File: config.mk
export PLATFORM = ihp-sg13g2
export DESIGN_NAME = adder_bcd_display
export DESIGN_NICKNAME = d
export VERILOG_FILES = /design/src/rtl/adder_disp_pkg.sv /design/src/rtl/bin_to_bcd_seq.sv /design/src/rtl/adder_bcd_display.sv
export SDC_FILE = /design/constraint.sdc
export NUM_CORES = 1
export LEC_CHECK = 0
export BUFFER_PORTS_ARGS = -buffer_cell sg13g2_buf_2
export CAP_MARGIN = 10
export CORE_UTILIZATION = 55
export DETAILED_ROUTE_END_ITERATION = 10
export GPL_TIMING_DRIVEN = 0
export MAX_ROUTING_LAYER = Metal4
export PLACE_DENSITY_LB_ADDON = 0.3
export SETUP_SLACK_MARGIN = 0.3
export SLEW_MARGIN = 20
export SYNTH_ARGS = -nofsm -noshare
export SYNTH_HDL_FRONTEND = slang
export SYNTH_SLANG_ARGS = --single-unit
File: constraint.sdc
create_clock -name clk -period 2.23 [get_ports clk]
set_clock_uncertainty 0.15 [all_clocks]
set_input_delay 0.3345 -clock clk [delete_from_list [all_inputs] [get_ports clk]]
set_output_delay 0.3345 -clock clk [all_outputs]
set_load 0.005 [all_outputs]
File: src/rtl/adder_disp_pkg.sv
// Shared types and constants for the adder / seven-segment display block.
// Holds the control FSM encoding and the active-low glyph table.
package adder_disp_pkg;

  typedef enum logic [1:0] {
    IDLE  = 2'd0,
    CONV  = 2'd1,
    HEXLD = 2'd2,
    DONE  = 2'd3
  } state_e;

  localparam int DIGITS = 4;

  localparam logic [6:0] SEG_BLANK = 7'b1111111;

  // Active-low {g,f,e,d,c,b,a}; 10..15 use the A,b,C,d,E,F glyph shapes.
  function automatic logic [6:0] seg_lut(input logic [3:0] val);
    logic [6:0] seg;
    case (val)
      4'h0:    seg = 7'b1000000;
      4'h1:    seg = 7'b1111001;
      4'h2:    seg = 7'b0100100;
      4'h3:    seg = 7'b0110000;
      4'h4:    seg = 7'b0011001;
      4'h5:    seg = 7'b0010010;
      4'h6:    seg = 7'b0000010;
      4'h7:    seg = 7'b1111000;
      4'h8:    seg = 7'b0000000;
      4'h9:    seg = 7'b0010000;
      4'hA:    seg = 7'b0001000;
      4'hB:    seg = 7'b0000011;
      4'hC:    seg = 7'b1000110;
      4'hD:    seg = 7'b0100001;
      4'hE:    seg = 7'b0000110;
      default: seg = 7'b0001110;
    endcase
    return seg;
  endfunction

endpackage

File: src/rtl/bin_to_bcd_seq.sv
// Sequential shift-add-3 binary to BCD converter: one bit per cycle, WIDTH+1 steps after start.
// start is accepted only while idle; done flags the cycle whose closing edge makes the final step.
module bin_to_bcd_seq
  import adder_disp_pkg::*;
#(
  parameter int WIDTH = 8
) (
  input  logic                  clk,
  input  logic                  rst,
  input  logic                  start,
  input  logic [WIDTH:0]        bin,
  output logic                  busy,
  output logic                  done,
  output logic [4*DIGITS-1:0]   bcd
);

  localparam int N  = WIDTH + 1;
  localparam int BW = 4 * DIGITS;

  logic          busy_q, busy_d;
  logic [3:0]    cnt_q, cnt_d;
  logic [N-1:0]  bin_q, bin_d;
  logic [BW-1:0] bcd_q, bcd_d;
  logic [BW-1:0] adj;
  logic          last;

  assign last = busy_q && (cnt_q == 4'(WIDTH));

  always_comb begin
    busy_d = busy_q;
    cnt_d  = cnt_q;
    bin_d  = bin_q;
    bcd_d  = bcd_q;
    adj    = bcd_q;

    // Correct every digit that would overflow past 9 once doubled.
    for (int i = 0; i < DIGITS; i++) begin
      if (adj[4*i +: 4] >= 4'd5) begin
        adj[4*i +: 4] = adj[4*i +: 4] + 4'd3;
      end
    end

    if (!busy_q) begin
      if (start) begin
        busy_d = 1'b1;
        cnt_d  = 4'd0;
        bin_d  = bin;
        bcd_d  = '0;
      end
    end else begin
      {bcd_d, bin_d} = {adj, bin_q} << 1;
      cnt_d          = cnt_q + 4'd1;
      if (last) begin
        busy_d = 1'b0;
      end
    end
  end

  always_ff @(posedge clk) begin
    if (rst) begin
      busy_q <= 1'b0;
      cnt_q  <= 4'd0;
      bin_q  <= '0;
      bcd_q  <= '0;
    end else begin
      busy_q <= busy_d;
      cnt_q  <= cnt_d;
      bin_q  <= bin_d;
      bcd_q  <= bcd_d;
    end
  end

  assign busy = busy_q;
  assign done = last;
  assign bcd  = bcd_q;

endmodule

File: src/rtl/adder_bcd_display.sv
// WIDTH-bit adder whose registered sum is shown on a 4-digit multiplexed active-low display.
// Result visible WIDTH+2 cycles after load (decimal) or 1 cycle (hex); load is dropped while busy.
module adder_bcd_display
  import adder_disp_pkg::*;
#(
  parameter int WIDTH        = 8,
  parameter int REFRESH_BITS = 17
) (
  input  logic             clk,
  input  logic             rst,
  input  logic [WIDTH-1:0] a,
  input  logic [WIDTH-1:0] b,
  input  logic             ci,
  input  logic             load,
  input  logic             hex_mode,
  output logic [6:0]       seg,
  output logic [3:0]       an,
  output logic             dp,
  output logic             co,
  output logic             busy,
  output logic             sum_valid
);

  localparam int SW = WIDTH + 1;
  localparam int BW = 4 * DIGITS;

  if (WIDTH < 1 || WIDTH > 12) begin : g_width_check
    $error("adder_bcd_display: WIDTH must be within 1..12");
  end

  if (REFRESH_BITS < 2) begin : g_refresh_check
    $error("adder_bcd_display: REFRESH_BITS must be at least 2");
  end

  state_e                  state_q, state_d;
  logic [SW-1:0]           sum_q, sum_d;
  logic                    busy_q, busy_d;
  logic                    sum_valid_q, sum_valid_d;
  logic [BW-1:0]           digits_q, digits_d;
  logic                    disp_hex_q, disp_hex_d;
  logic [REFRESH_BITS-1:0] scan_q, scan_d;
  logic [6:0]              seg_q, seg_d;
  logic [3:0]              an_q, an_d;
  logic                    dp_q, dp_d;

  logic [SW-1:0] sum_new;
  logic          eng_start;
  logic          eng_busy;
  logic          eng_done;
  logic [BW-1:0] eng_bcd;

  assign sum_new = {1'b0, a} + {1'b0, b} + SW'(ci);

  bin_to_bcd_seq #(
    .WIDTH (WIDTH)
  ) u_bcd (
    .clk   (clk),
    .rst   (rst),
    .start (eng_start),
    .bin   (sum_new),
    .busy  (eng_busy),
    .done  (eng_done),
    .bcd   (eng_bcd)
  );

  // Control FSM: the display registers only change on the HEXLD/DONE update edge.
  always_comb begin
    state_d     = state_q;
    sum_d       = sum_q;
    busy_d      = busy_q;
    sum_valid_d = sum_valid_q;
    digits_d    = digits_q;
    disp_hex_d  = disp_hex_q;
    eng_start   = 1'b0;

    case (state_q)
      IDLE: begin
        if (load && !eng_busy) begin
          sum_d       = sum_new;
          busy_d      = 1'b1;
          sum_valid_d = 1'b0;
          eng_start   = !hex_mode;
          state_d     = hex_mode ? HEXLD : CONV;
        end
      end
      CONV: begin
        if (eng_done) begin
          state_d = DONE;
        end
      end
      HEXLD: begin
        digits_d    = BW'(sum_q);
        disp_hex_d  = 1'b1;
        busy_d      = 1'b0;
        sum_valid_d = 1'b1;
        state_d     = IDLE;
      end
      DONE: begin
        digits_d    = eng_bcd;
        disp_hex_d  = 1'b0;
        busy_d      = 1'b0;
        sum_valid_d = 1'b1;
        state_d     = IDLE;
      end
      default: state_d = IDLE;
    endcase
  end

  logic [1:0] idx;
  logic [1:0] msd;
  logic [3:0] cur;
  logic       blank;

  // Scan mux: an and seg come from the same counter sample and are registered together.
  always_comb begin
    scan_d = scan_q + REFRESH_BITS'(1);
    idx    = scan_q[REFRESH_BITS-1 -: 2];
    cur    = digits_q[{idx, 2'b00} +: 4];

    msd = 2'd0;
    for (int i = 1; i < DIGITS; i++) begin
      if (digits_q[4*i +: 4] != 4'd0) begin
        msd = 2'(i);
      end
    end

    blank = !disp_hex_q && (idx > msd);
    seg_d = blank ? SEG_BLANK : seg_lut(cur);
    an_d  = ~(4'b0001 << idx);
    dp_d  = !(disp_hex_q && (idx == 2'd0));
  end

  always_ff @(posedge clk) begin
    if (rst) begin
      state_q     <= IDLE;
      sum_q       <= '0;
      busy_q      <= 1'b0;
      sum_valid_q <= 1'b0;
      digits_q    <= '0;
      disp_hex_q  <= 1'b0;
      scan_q      <= '0;
      seg_q       <= SEG_BLANK;
      an_q        <= 4'b1111;
      dp_q        <= 1'b1;
    end else begin
      state_q     <= state_d;
      sum_q       <= sum_d;
      busy_q      <= busy_d;
      sum_valid_q <= sum_valid_d;
      digits_q    <= digits_d;
      disp_hex_q  <= disp_hex_d;
      scan_q      <= scan_d;
      seg_q       <= seg_d;
      an_q        <= an_d;
      dp_q        <= dp_d;
    end
  end

  assign seg       = seg_q;
  assign an        = an_q;
  assign dp        = dp_q;
  assign co        = sum_q[WIDTH];
  assign busy      = busy_q;
  assign sum_valid = sum_valid_q;

endmodule

* Yosys cells after proc, flatten, opt, wreduce, memory -nomap -nowiden
Memories as Yosys holds them, arrays and structs flattened. A register that Yosys moved wholly into a read port is not among the register bits.
Cells that the tools add are included.
Widths: inputs -> output; s select.
** Storage, ports and cells
- Memories kept :: 1
- Logic and storage cells :: 87
- Output and inout port bits :: 15
- Register bits :: 82
- Bits of input ports :: 21
- Bits in read-only memories :: 112
** Memory list
- (no name shown) :: words 16, bits a word 7, read ports 1, clocked after memory_dff 1, write ports 0, line adder_disp_pkg.sv:19 : case (val)
** Cells by class
- Bitwise logic cells :: 1
- Multiplexer cells :: 28
- Order comparisons :: 5
- $add $sub $neg :: 8
- Reductions and logical operators :: 22
- Equality and inequality tests :: 6
- Shift operators :: 2
** Operators with widths (count)
- $mux 16 :: 2
- $pmux 16 s2 :: 1
- $mux 4 :: 5
- $mux 9 :: 2
- $add 17x1->17 const B :: 1
- $ge 4x3->1 const B :: 4
- $shiftx 16x5->4 :: 1
- $add 4x2->4 const B :: 3
- $reduce_bool 4->1 :: 3
- $mux 2 :: 5
- $add 8x8->9 :: 1
- $add 9x1->9 :: 1
- $mux 1 :: 8
- $pmux 1 s2 :: 3
- $pmux 2 s3 :: 1
- $reduce_and 2->1 :: 3
- $reduce_bool 2->1 :: 3
- $reduce_or 2->1 :: 3
- $add 4x1->4 const B :: 1
- $eq 2x2->1 const B :: 2
- $eq 4x4->1 const B :: 1
- $logic_and 1x1->1 :: 4
- $logic_not 1->1 :: 4
- $logic_not 2->1 :: 2
- 7 further kinds :: 8

* Logic depth before layout (Yosys ltp)
Gate-level depths: netlist of the first run.
- Depth in word-level cells :: 7
- Gate-level depth with buffers :: 10
- Gate-level depth less buffers :: 7

* By module
A second synthesis of the first run with hierarchy kept.
** Unflattened totals
- Cells, all modules :: 542
- Area total of the unflattened synthesis :: 8891.5 um^2
** By module, submodules not included
- adder_bcd_display :: times used 1, cells each 354, seq. area each 2890.3 um^2, area an instance 5811.1 um^2
- bin_to_bcd_seq :: times used 1, cells each 188, seq. area each 1469.7 um^2, area an instance 3080.4 um^2

* Worst setup path after synthesis of the first run
OpenSTA, ideal clock, no wires.
- Path type :: flip-flop to flip-flop
- Start :: register scan_q[0]
- End :: register scan_q[16]
- Buffers on the path :: 3
- Arrival time :: 1.308 ns
- Setup slack :: 0.652 ns
- Period minus slack after synthesis :: 1.578 ns
- Library setup time :: 0.120 ns
- Stages on the path, launching flop included :: 11
- Data required time :: 1.960 ns
- Path through :: dfrbpq_1 > and4_1 > buf_2 > and4_1 > buf_8 > and2_2 > and3_1 > buf_8 > nand4_1 > xor2_1 > nor2_2
** Between the ends
- Cells in the longest elaborated chain, start to end :: 1
** RTL lines
- start, declared :: line adder_bcd_display.sv:41 : logic [REFRESH_BITS-1:0] scan_q, scan_d;
- start signal, assigned :: line adder_bcd_display.sv:152 : scan_q <= scan_d;
- $add 17x1->17 :: line adder_bcd_display.sv:116 : scan_d = scan_q + REFRESH_BITS'(1);
No other way between the ends.
A chain may end at the register's enable or synchronous reset.

* Worst setup path in the final report of the first run
- Start :: register u_bcd.busy_q, in the netlist u_bcd.busy
- End :: register u_bcd.bin_q[5]
** Between the ends
- Cells in the longest elaborated chain, start to end :: 5
- Elaborated cells on any way between the ends :: 6
- Those cells by class :: 3 x mux; 3 x reduce/logical
** RTL lines
- start, declared :: line bin_to_bcd_seq.sv:20 : logic busy_q, busy_d;
- start signal, assigned :: line bin_to_bcd_seq.sv:66 : busy_q <= busy_d;
- $logic_not 1->1 :: line adder_bcd_display.sv:78 : if (load && !eng_busy) begin
- $logic_and 1x1->1 :: line adder_bcd_display.sv:78
- $mux 1 :: line adder_bcd_display.sv:78
- $mux 1 :: line adder_bcd_display.sv:76 : case (state_q)
- $reduce_bool 2->1 (no line)
- end signal, assigned :: line bin_to_bcd_seq.sv:68 : bin_q <= bin_d;
- end, declared :: line bin_to_bcd_seq.sv:22 : logic [N-1:0] bin_q, bin_d;
Parallel ways exist; a longest one is shown, timed or not.

==> impl_metrics.py, run 1 <==
metrics = {
    "run_status": {
        "outcome": "complete, but fails checks",
        "violations": "max-fanout violations",
    },
    "power_and_ir_drop": {
        "power_density_mw_per_mm2": 340,
        "switching_share_pct": 17.4,
        "pwr-share-seq_pct": 63.8,
        "p_leak_nw": 357,
        "ir_drop_mv": 5.94,
        "switching_power_uw": 612,
        "clockPowerShare_pct": 27.1,
        "intPower_mw": 2.90,
        "pwr-share-comb_pct": 9.0,
    },
    "drt": {
        "wl_um": 15600,
        "vias": 4130,
        "drc": 0,
        "first_pass_iters": 5,
        "drt_iter0_markers": 231,
        "wire_per_inst_um": 22.0,
        "viasPerCell": 5.81,
        "ant_nets": 0,
    },
    "placement": {
        "hpwl_um": 12200,
        "port-buffer-count": 33,
        "post-place-ws_ns": 0.138,
        "place_congestion": 0.628,
        "place_inst": 687,
    },
    "final_layout": {
        "area_growth_pct": 18.2,
        "final_cell_mix": "dfrbpq_1, tiehi, nor2_1",
        "antennaDiodeCount": 0,
        "final_cells": 711,
        "final_net_count": 727,
        "drive_gt1_share_pct": 10.7,
    },
    "timing": {
        "rsz0062_at_grt": "false",
        "finalHoldViolCount": 0,
        "post-route-period-util_pct": 79.8,
        "fmax_mhz": 562,
        "worst_pin_slew_ns": 0.347,
        "setup_violations": 0,
        "min_period_ns": 1.78,
        "slew_violations": 0,
        "finalSetupTns_ns": 0,
        "drv_fanout": 1,
        "setup_slack_ns": 0.451,
        "slew_headroom_pct": 86.1,
    },
    "floorplanning": {
        "dieWidth_um": 161,
        "ios": 36,
        "row_count": 32,
        "tap_cells": 0,
        "core_mm2": 0.0152,
        "die_h_um": 161,
        "initial_core_util_pct": 57.6,
        "design.die.area_mm2": 0.0259,
    },
    "global_routing": {
        "globalRouteOverflowTotal": 0,
        "grt_pass1_vias": 4043,
        "grt_antenna_before_repair": 0,
        "grt_max_degree": 17,
        "grt_first_pass_wirelength_um": 25500,
        "track_usage_pct": 11.8,
    },
    "logic_synthesis": {
        "netlist_top_cells_area": "dfrbpq_1, nor2_1, a21oi_1",
        "synth.avg_cell_area_um2": 16.2,
        "synth_comb_area_leader": "simple AND/OR/NAND/NOR gates",
        "synthSimpleGateAreaFrac_pct": 23.0,
        "ys_ff_latch": 89,
        "synth_xor_area_share_pct": 5.49,
        "yosys_warnings": 1,
        "synth_cells": 539,
        "synthMuxAreaShare_pct": 4.47,
        "synth_ff_type": "dfrbpq_1",
        "seq_area_frac_synth_pct": 50.0,
        "syn_area_mm2": 0.00873,
        "yosysUniqueCellTypes": 33,
        "synth_top_area_share_pct": 50.0,
        "synth_compound_area_share_pct": 11.8,
        "yosysTopAreaCell": "dfrbpq_1",
    },
    "cts": {
        "clk_path_buf_depth": 2,
        "insertion_delay_ns": 0.34,
        "h-tree-depth": 4,
        "cts_buffers": 17,
        "cts_tree": "done",
        "cts_setup_buffers": 0,
        "path_clk_slew_ns": 0.03,
        "clock_sinks": 89,
        "clockRootBuffer": "buf_4",
    },
    "critical_path": {
        "crit_required_ns": 2.29,
        "critical_path_class": "register to register",
        "setup.worst_path.start_class": "register",
        "cp-end-kind": "register",
        "worstPathArrival_ns": 1.84,
        "crit_path_max_fanout": 8,
    },
    "run": {
        "cap_violations": 0,
    },
    "hold_path": {
        "hold_class": "input port to register",
    },
}
==> cell type report <==
type	instances	area, um2
clock inverter	7	38.1
clock buffer	17	392
multi-input combinational	391	3910
fill	721	4840
tie	89	646
buffer	47	399
sequential	89	4360
timing repair buffer	60	512
inverter	11	59.9
==> per-layer routing <==
| layer | wire [um] | vias to the layer above | GRT usage (%) | share of wire (%) |
|---|---|---|---|---|
| Metal5 | 0 | - | - | 0 |
| Metal4 | 770 | 0 | 0.0873 | 4.9 |
| Metal3 | 6320 | 127 | 11.9 | 40 |
| Metal2 | 8540 | 1836 | 23.2 | 55 |
| Metal1 | - | 2167 | - | - |
==> power by group through the flow <==
stage | Clock, mW | Sequential, mW | Combinational [mW]
after floorplan | 0 | 2.26 | 0.206
after global placement | 0 | 2.26 | 0.280
after detailed placement | 0 | 2.26 | 0.307
after CTS | 0.970 | 2.24 | 0.311
after global routing | 1.03 | 2.24 | 0.353
final | 0.953 | 2.24 | 0.317
==> worst max-delay path, stage by stage, from the launching register on <==
cell      delay, ns
dfrbpq_1       0.17
buf_2          0.08
buf_2          0.13
nor2_2         0.09
nand3_1        0.09
buf_2          0.09
buf_2          0.12
nor2_2         0.07
nor2_1         0.04
buf_2          0.09
buf_2          0.13
buf_2          0.11
buf_4          0.11
a22oi_1        0.09
a21oi_1        0.07
==> Yosys cell counts, types with 11 or more instances <==
cell      count
xor2_1       18
nand2_1      43
nand2b_1     13
buf_1        34
o21ai_1      37
nor3_1       22
mux2_1       11
nand3_1      19
inv_1        11
nor2_1       83
dfrbpq_1     89
a21oi_1      37
xnor2_1      15
a22oi_1      27
nor2b_1      14
==> state kept, by name, summed over array words and instances, names as in the netlist, 2 cells and up <==
| name | flops |
|---|---|
| an | 4 |
| digits_q | 16 |
| scan_q | 17 |
| seg | 7 |
| state_q | 2 |
| sum_q | 9 |
| u_bcd.bcd | 16 |
| u_bcd.bin_q | 9 |
| u_bcd.cnt_q | 4 |
==> what timing repair did <==
item,CTS,global route
hold buffers,0,0
endpoints found under the setup margin,16,16
resized for setup,4,5
pin swaps,0,0
==> final timing paths <==
check                           startpoint             end  slack (ns)  depth (start not counted)
worst max register to register  u_bcd.busy  u_bcd.bin_q[5]        0.45                         14
worst min-delay path                  load            busy        0.07                          3
worst min register to register    sum_q[0]        sum_q[0]        0.16                          2
worst max-delay path            u_bcd.busy  u_bcd.bin_q[5]        0.45                         14
==> cells by family after synthesis <==
| kind of cell | Yosys count |
|---|---|
| compound gates | 106 |
| xor+xnor | 33 |
| buf+inv | 58 |
| flops | 89 |
| mux | 16 |
| other cells | 1 |
| simple gates | 236 |
==> through the flow <==
step,utilization (%),total power [mW],hold slack [ns],cell area (um2)
global route,68.1,3.63,0.0430,10300
detailed placement,65.1,2.57,0.144,9860
floorplan,-,2.46,0.115,9370
CTS,68.0,3.52,0.0459,10300
finish,68.1,3.51,0.0658,10300
global placement,63.8,2.54,0.144,9670
No activity file was read; power rests on OpenSTA's default activity.
==> run 2: changes to the inputs <==
--- a/config.mk
+++ b/config.mk
@@ -5,6 +5,7 @@
 export SDC_FILE = /design/constraint.sdc
 export NUM_CORES = 1
 export LEC_CHECK = 0
+export ABC_AREA = 1
 export BUFFER_PORTS_ARGS = -buffer_cell sg13g2_buf_2
 export CAP_MARGIN = 10
 export CORE_UTILIZATION = 55
==> constraint.sdc (replaced) <==
create_clock -name clk -period 1.7 [get_ports clk]
set_clock_uncertainty 0.15 [all_clocks]
set_input_delay 0.255 -clock clk [delete_from_list [all_inputs] [get_ports clk]]
set_output_delay 0.255 -clock clk [all_outputs]
set_load 0.005 [all_outputs]
==> run 2 against run 1 <==
The flow still finishes with violations (max-fanout violations). Clock power up 39%. Sequential power up 34%. Wire length up 8.8%. Non-clock buffer count up 31. Design area up 6.6%. Final cell count up 7.5%. Global-route usage up 0.66 points. Worst setup slack worse by 0.40 ns. Sequential share of layout area down 2.5 points. Largest cell class unchanged. Largest power group unchanged.
==> impl_metrics.py, run 2 <==
metrics = {
    "run_status": {
        "outcome": "complete, but fails checks",
        "violations": "max-fanout violations",
    },
    "drt": {
        "vias": 4374,
        "metal3RoutedLength_um": 6240,
        "metal2_length_um": 9410,
        "wire_per_inst_um": 22.3,
        "ant_nets": 0,
        "wl_metal4_um": 1360,
        "wl_um": 17000,
        "viasPerCell": 5.73,
        "top_layer": "Metal4",
        "drt_iter0_markers": 291,
        "drc": 0,
        "first_pass_iters": 5,
    },
    "critical_path": {
        "crit_path_max_fanout": 3,
        "worstPathArrival_ns": 1.71,
        "cp_top_family": "simple AND/OR/NAND/NOR gates",
        "path_cells": "nand2_2, nor2b_2, nand2_2, nor2b_2, nand2_2, nor2b_2, nand2_2, nor2b_2, nand2_2, nor2b_2, nand2_2, nor2b_2, nand2_2, nor2b_2, nand2_2, o21ai_1, a21oi_1",
        "critical_path_class": "register to register",
        "setup.worst_path.start_class": "register",
        "cp-end-kind": "register",
        "cp.buffers_inverters": 0,
        "critPathMostFrequentCell": "nand2_2",
        "crit_path_max_incr_delay_ns": 0.20,
        "slowest_stage": "dfrbpq_2",
        "crit_required_ns": 1.77,
        "r2r_cells": 17,
        "path_depth": 17,
    },
    "final_layout": {
        "multi_input_area_mm2": 0.00345,
        "seqCellArea_mm2": 0.00437,
        "antennaDiodeCount": 0,
        "nFillCells": 562,
        "area_growth_pct": 36.9,
        "largest_reg_flops": 17,
        "final_util_pct": 77.9,
        "top_register": "scan_q",
        "final_cell_mix": "tiehi, dfrbpq_1, buf_1",
        "final_common_cell": "tiehi",
        "final_cells": 764,
        "drive_gt1_share_pct": 24.3,
        "final_net_count": 772,
    },
    "floorplanning": {
        "row_count": 31,
        "design.die.area_mm2": 0.0243,
        "ios": 36,
        "dieWidth_um": 156,
        "die_h_um": 156,
        "initial_core_util_pct": 56.9,
        "core_mm2": 0.0141,
        "tap_cells": 0,
    },
    "logic_synthesis": {
        "ys_ff_latch": 89,
        "yosysUniqueCellTypes": 24,
        "synth.most_common_cell": "dfrbpq_1",
        "netlist_top_cells_area": "dfrbpq_1, nand2_1, o21ai_1",
        "seq_area_frac_synth_pct": 54.3,
        "synth.avg_cell_area_um2": 15.2,
        "syn_area_mm2": 0.00803,
        "synth_ff_type": "dfrbpq_1",
        "synth_top_area_share_pct": 54.3,
        "synth_cells": 529,
        "yosys_warnings": 1,
        "synth_top_cells_by_count": "dfrbpq_1, nand2_1, inv_1, nor2_1, o21ai_1",
        "yosysTopAreaCell": "dfrbpq_1",
    },
    "placement": {
        "place_congestion": 0.654,
        "port-buffer-count": 34,
        "hpwl_um": 11200,
        "place_inst": 672,
    },
    "cts": {
        "clockRootBuffer": "buf_4",
        "clock_sinks": 89,
        "cts_buffers": 17,
        "path_clk_slew_ns": 0.04,
        "cts_tree": "done",
        "clk_path_buf_depth": 2,
        "h-tree-depth": 4,
        "insertion_delay_ns": 0.34,
    },
    "global_routing": {
        "grt_max_degree": 17,
        "grt_pass1_vias": 4108,
        "globalRouteOverflowTotal": 0,
        "track_usage_pct": 12.4,
        "grt_antenna_before_repair": 0,
        "grt_first_pass_wirelength_um": 25100,
    },
    "timing": {
        "setup_violations": 0,
        "slew_violations": 0,
        "post-route-period-util_pct": 96.7,
        "worst_pin_slew_ns": 0.287,
        "min_period_ns": 1.64,
        "drv_fanout": 1,
        "fmax_mhz": 608,
        "finalSetupTns_ns": 0,
        "finalHoldViolCount": 0,
        "hold_ws_ns": 0.0900,
        "rsz0062_at_grt": "true",
        "slew_headroom_pct": 88.6,
    },
    "hold_path": {
        "hold_class": "input port to register",
        "whs_path_depth": 5,
    },
    "power_and_ir_drop": {
        "p_leak_nw": 278,
        "ir_drop_mv": 12.6,
        "power_density_mw_per_mm2": 465,
    },
    "run": {
        "cap_violations": 0,
    },
}
==> run 2: repair_timing <==
action / CTS / global route
setup endpoints to repair: 60 / 57
gates cloned: 0 / 0
pin swaps: 17 / 33
gates resized for setup: 73 / 75
setup buffers: 29 / 29
hold buffers: 2 / 0
hold endpoints to repair: 3 / 0
==> run 2: worst paths after layout <==
path                                     start              to  slack [ns]
worst max-delay path                 scan_q[1]      scan_q[16]        0.06
worst min-delay path                      b[7]        sum_q[8]        0.09
worst max register to register       scan_q[1]      scan_q[16]        0.06
worst min register to register  u_bcd.cnt_q[3]  u_bcd.cnt_q[3]        0.13
==> run 2: final cells by class <==
cell class / instances / area share, %
sequential: 89 / 39.7
inverter: 68 / 3.65
multi-input combinational: 348 / 31.4
buffer: 23 / 2.71
clock inverter: 7 / 0.347
clock buffer: 25 / 4.09
timing repair buffer: 115 / 12.2
tie: 89 / 5.88
==> run 2: worst register-to-register path, delay by kind of cell, from the launching register on <==
kind | cells | stage delay (ns)
compound gates | 2 | 0.14
flops | 1 | 0.20
simple gates | 15 | 1.05
==> run 2: where the power goes <==
group          total, mW  internal (mW)  switching, mW
combinational      0.797          0.413          0.384
clock               1.32          0.775          0.548
sequential          3.00           2.96         0.0381
==> run 2: stage by stage <==
| stage | instance area, um2 | setup WS [ns] | power, mW |
|---|---|---|---|
| after global placement | 9020 | 0.0292 | 3.40 |
| after CTS | 10300 | 0.102 | 4.91 |
| after floorplan | 8710 | 0.151 | 3.28 |
| final | 11000 | 0.0555 | 5.12 |
| after global routing | 11000 | -0.0688 | 5.28 |
| after detailed placement | 9170 | -0.206 | 3.44 |
==> run 2: kinds of logic after synthesis <==
group,share of synthesized area [%]
simple gates,21.9
compound gates,14.3
buf+inv,6.71
flops,54.3
xor+xnor,2.71
other cells,0.0904
==> run 2: layer usage <==
metal | vias up | global-route usage, %
Metal4 | 0 | 0.714
Metal1 | 2180 | -
Metal2 | 1973 | 24.5
Metal5 | - | -
Metal3 | 221 | 12.2
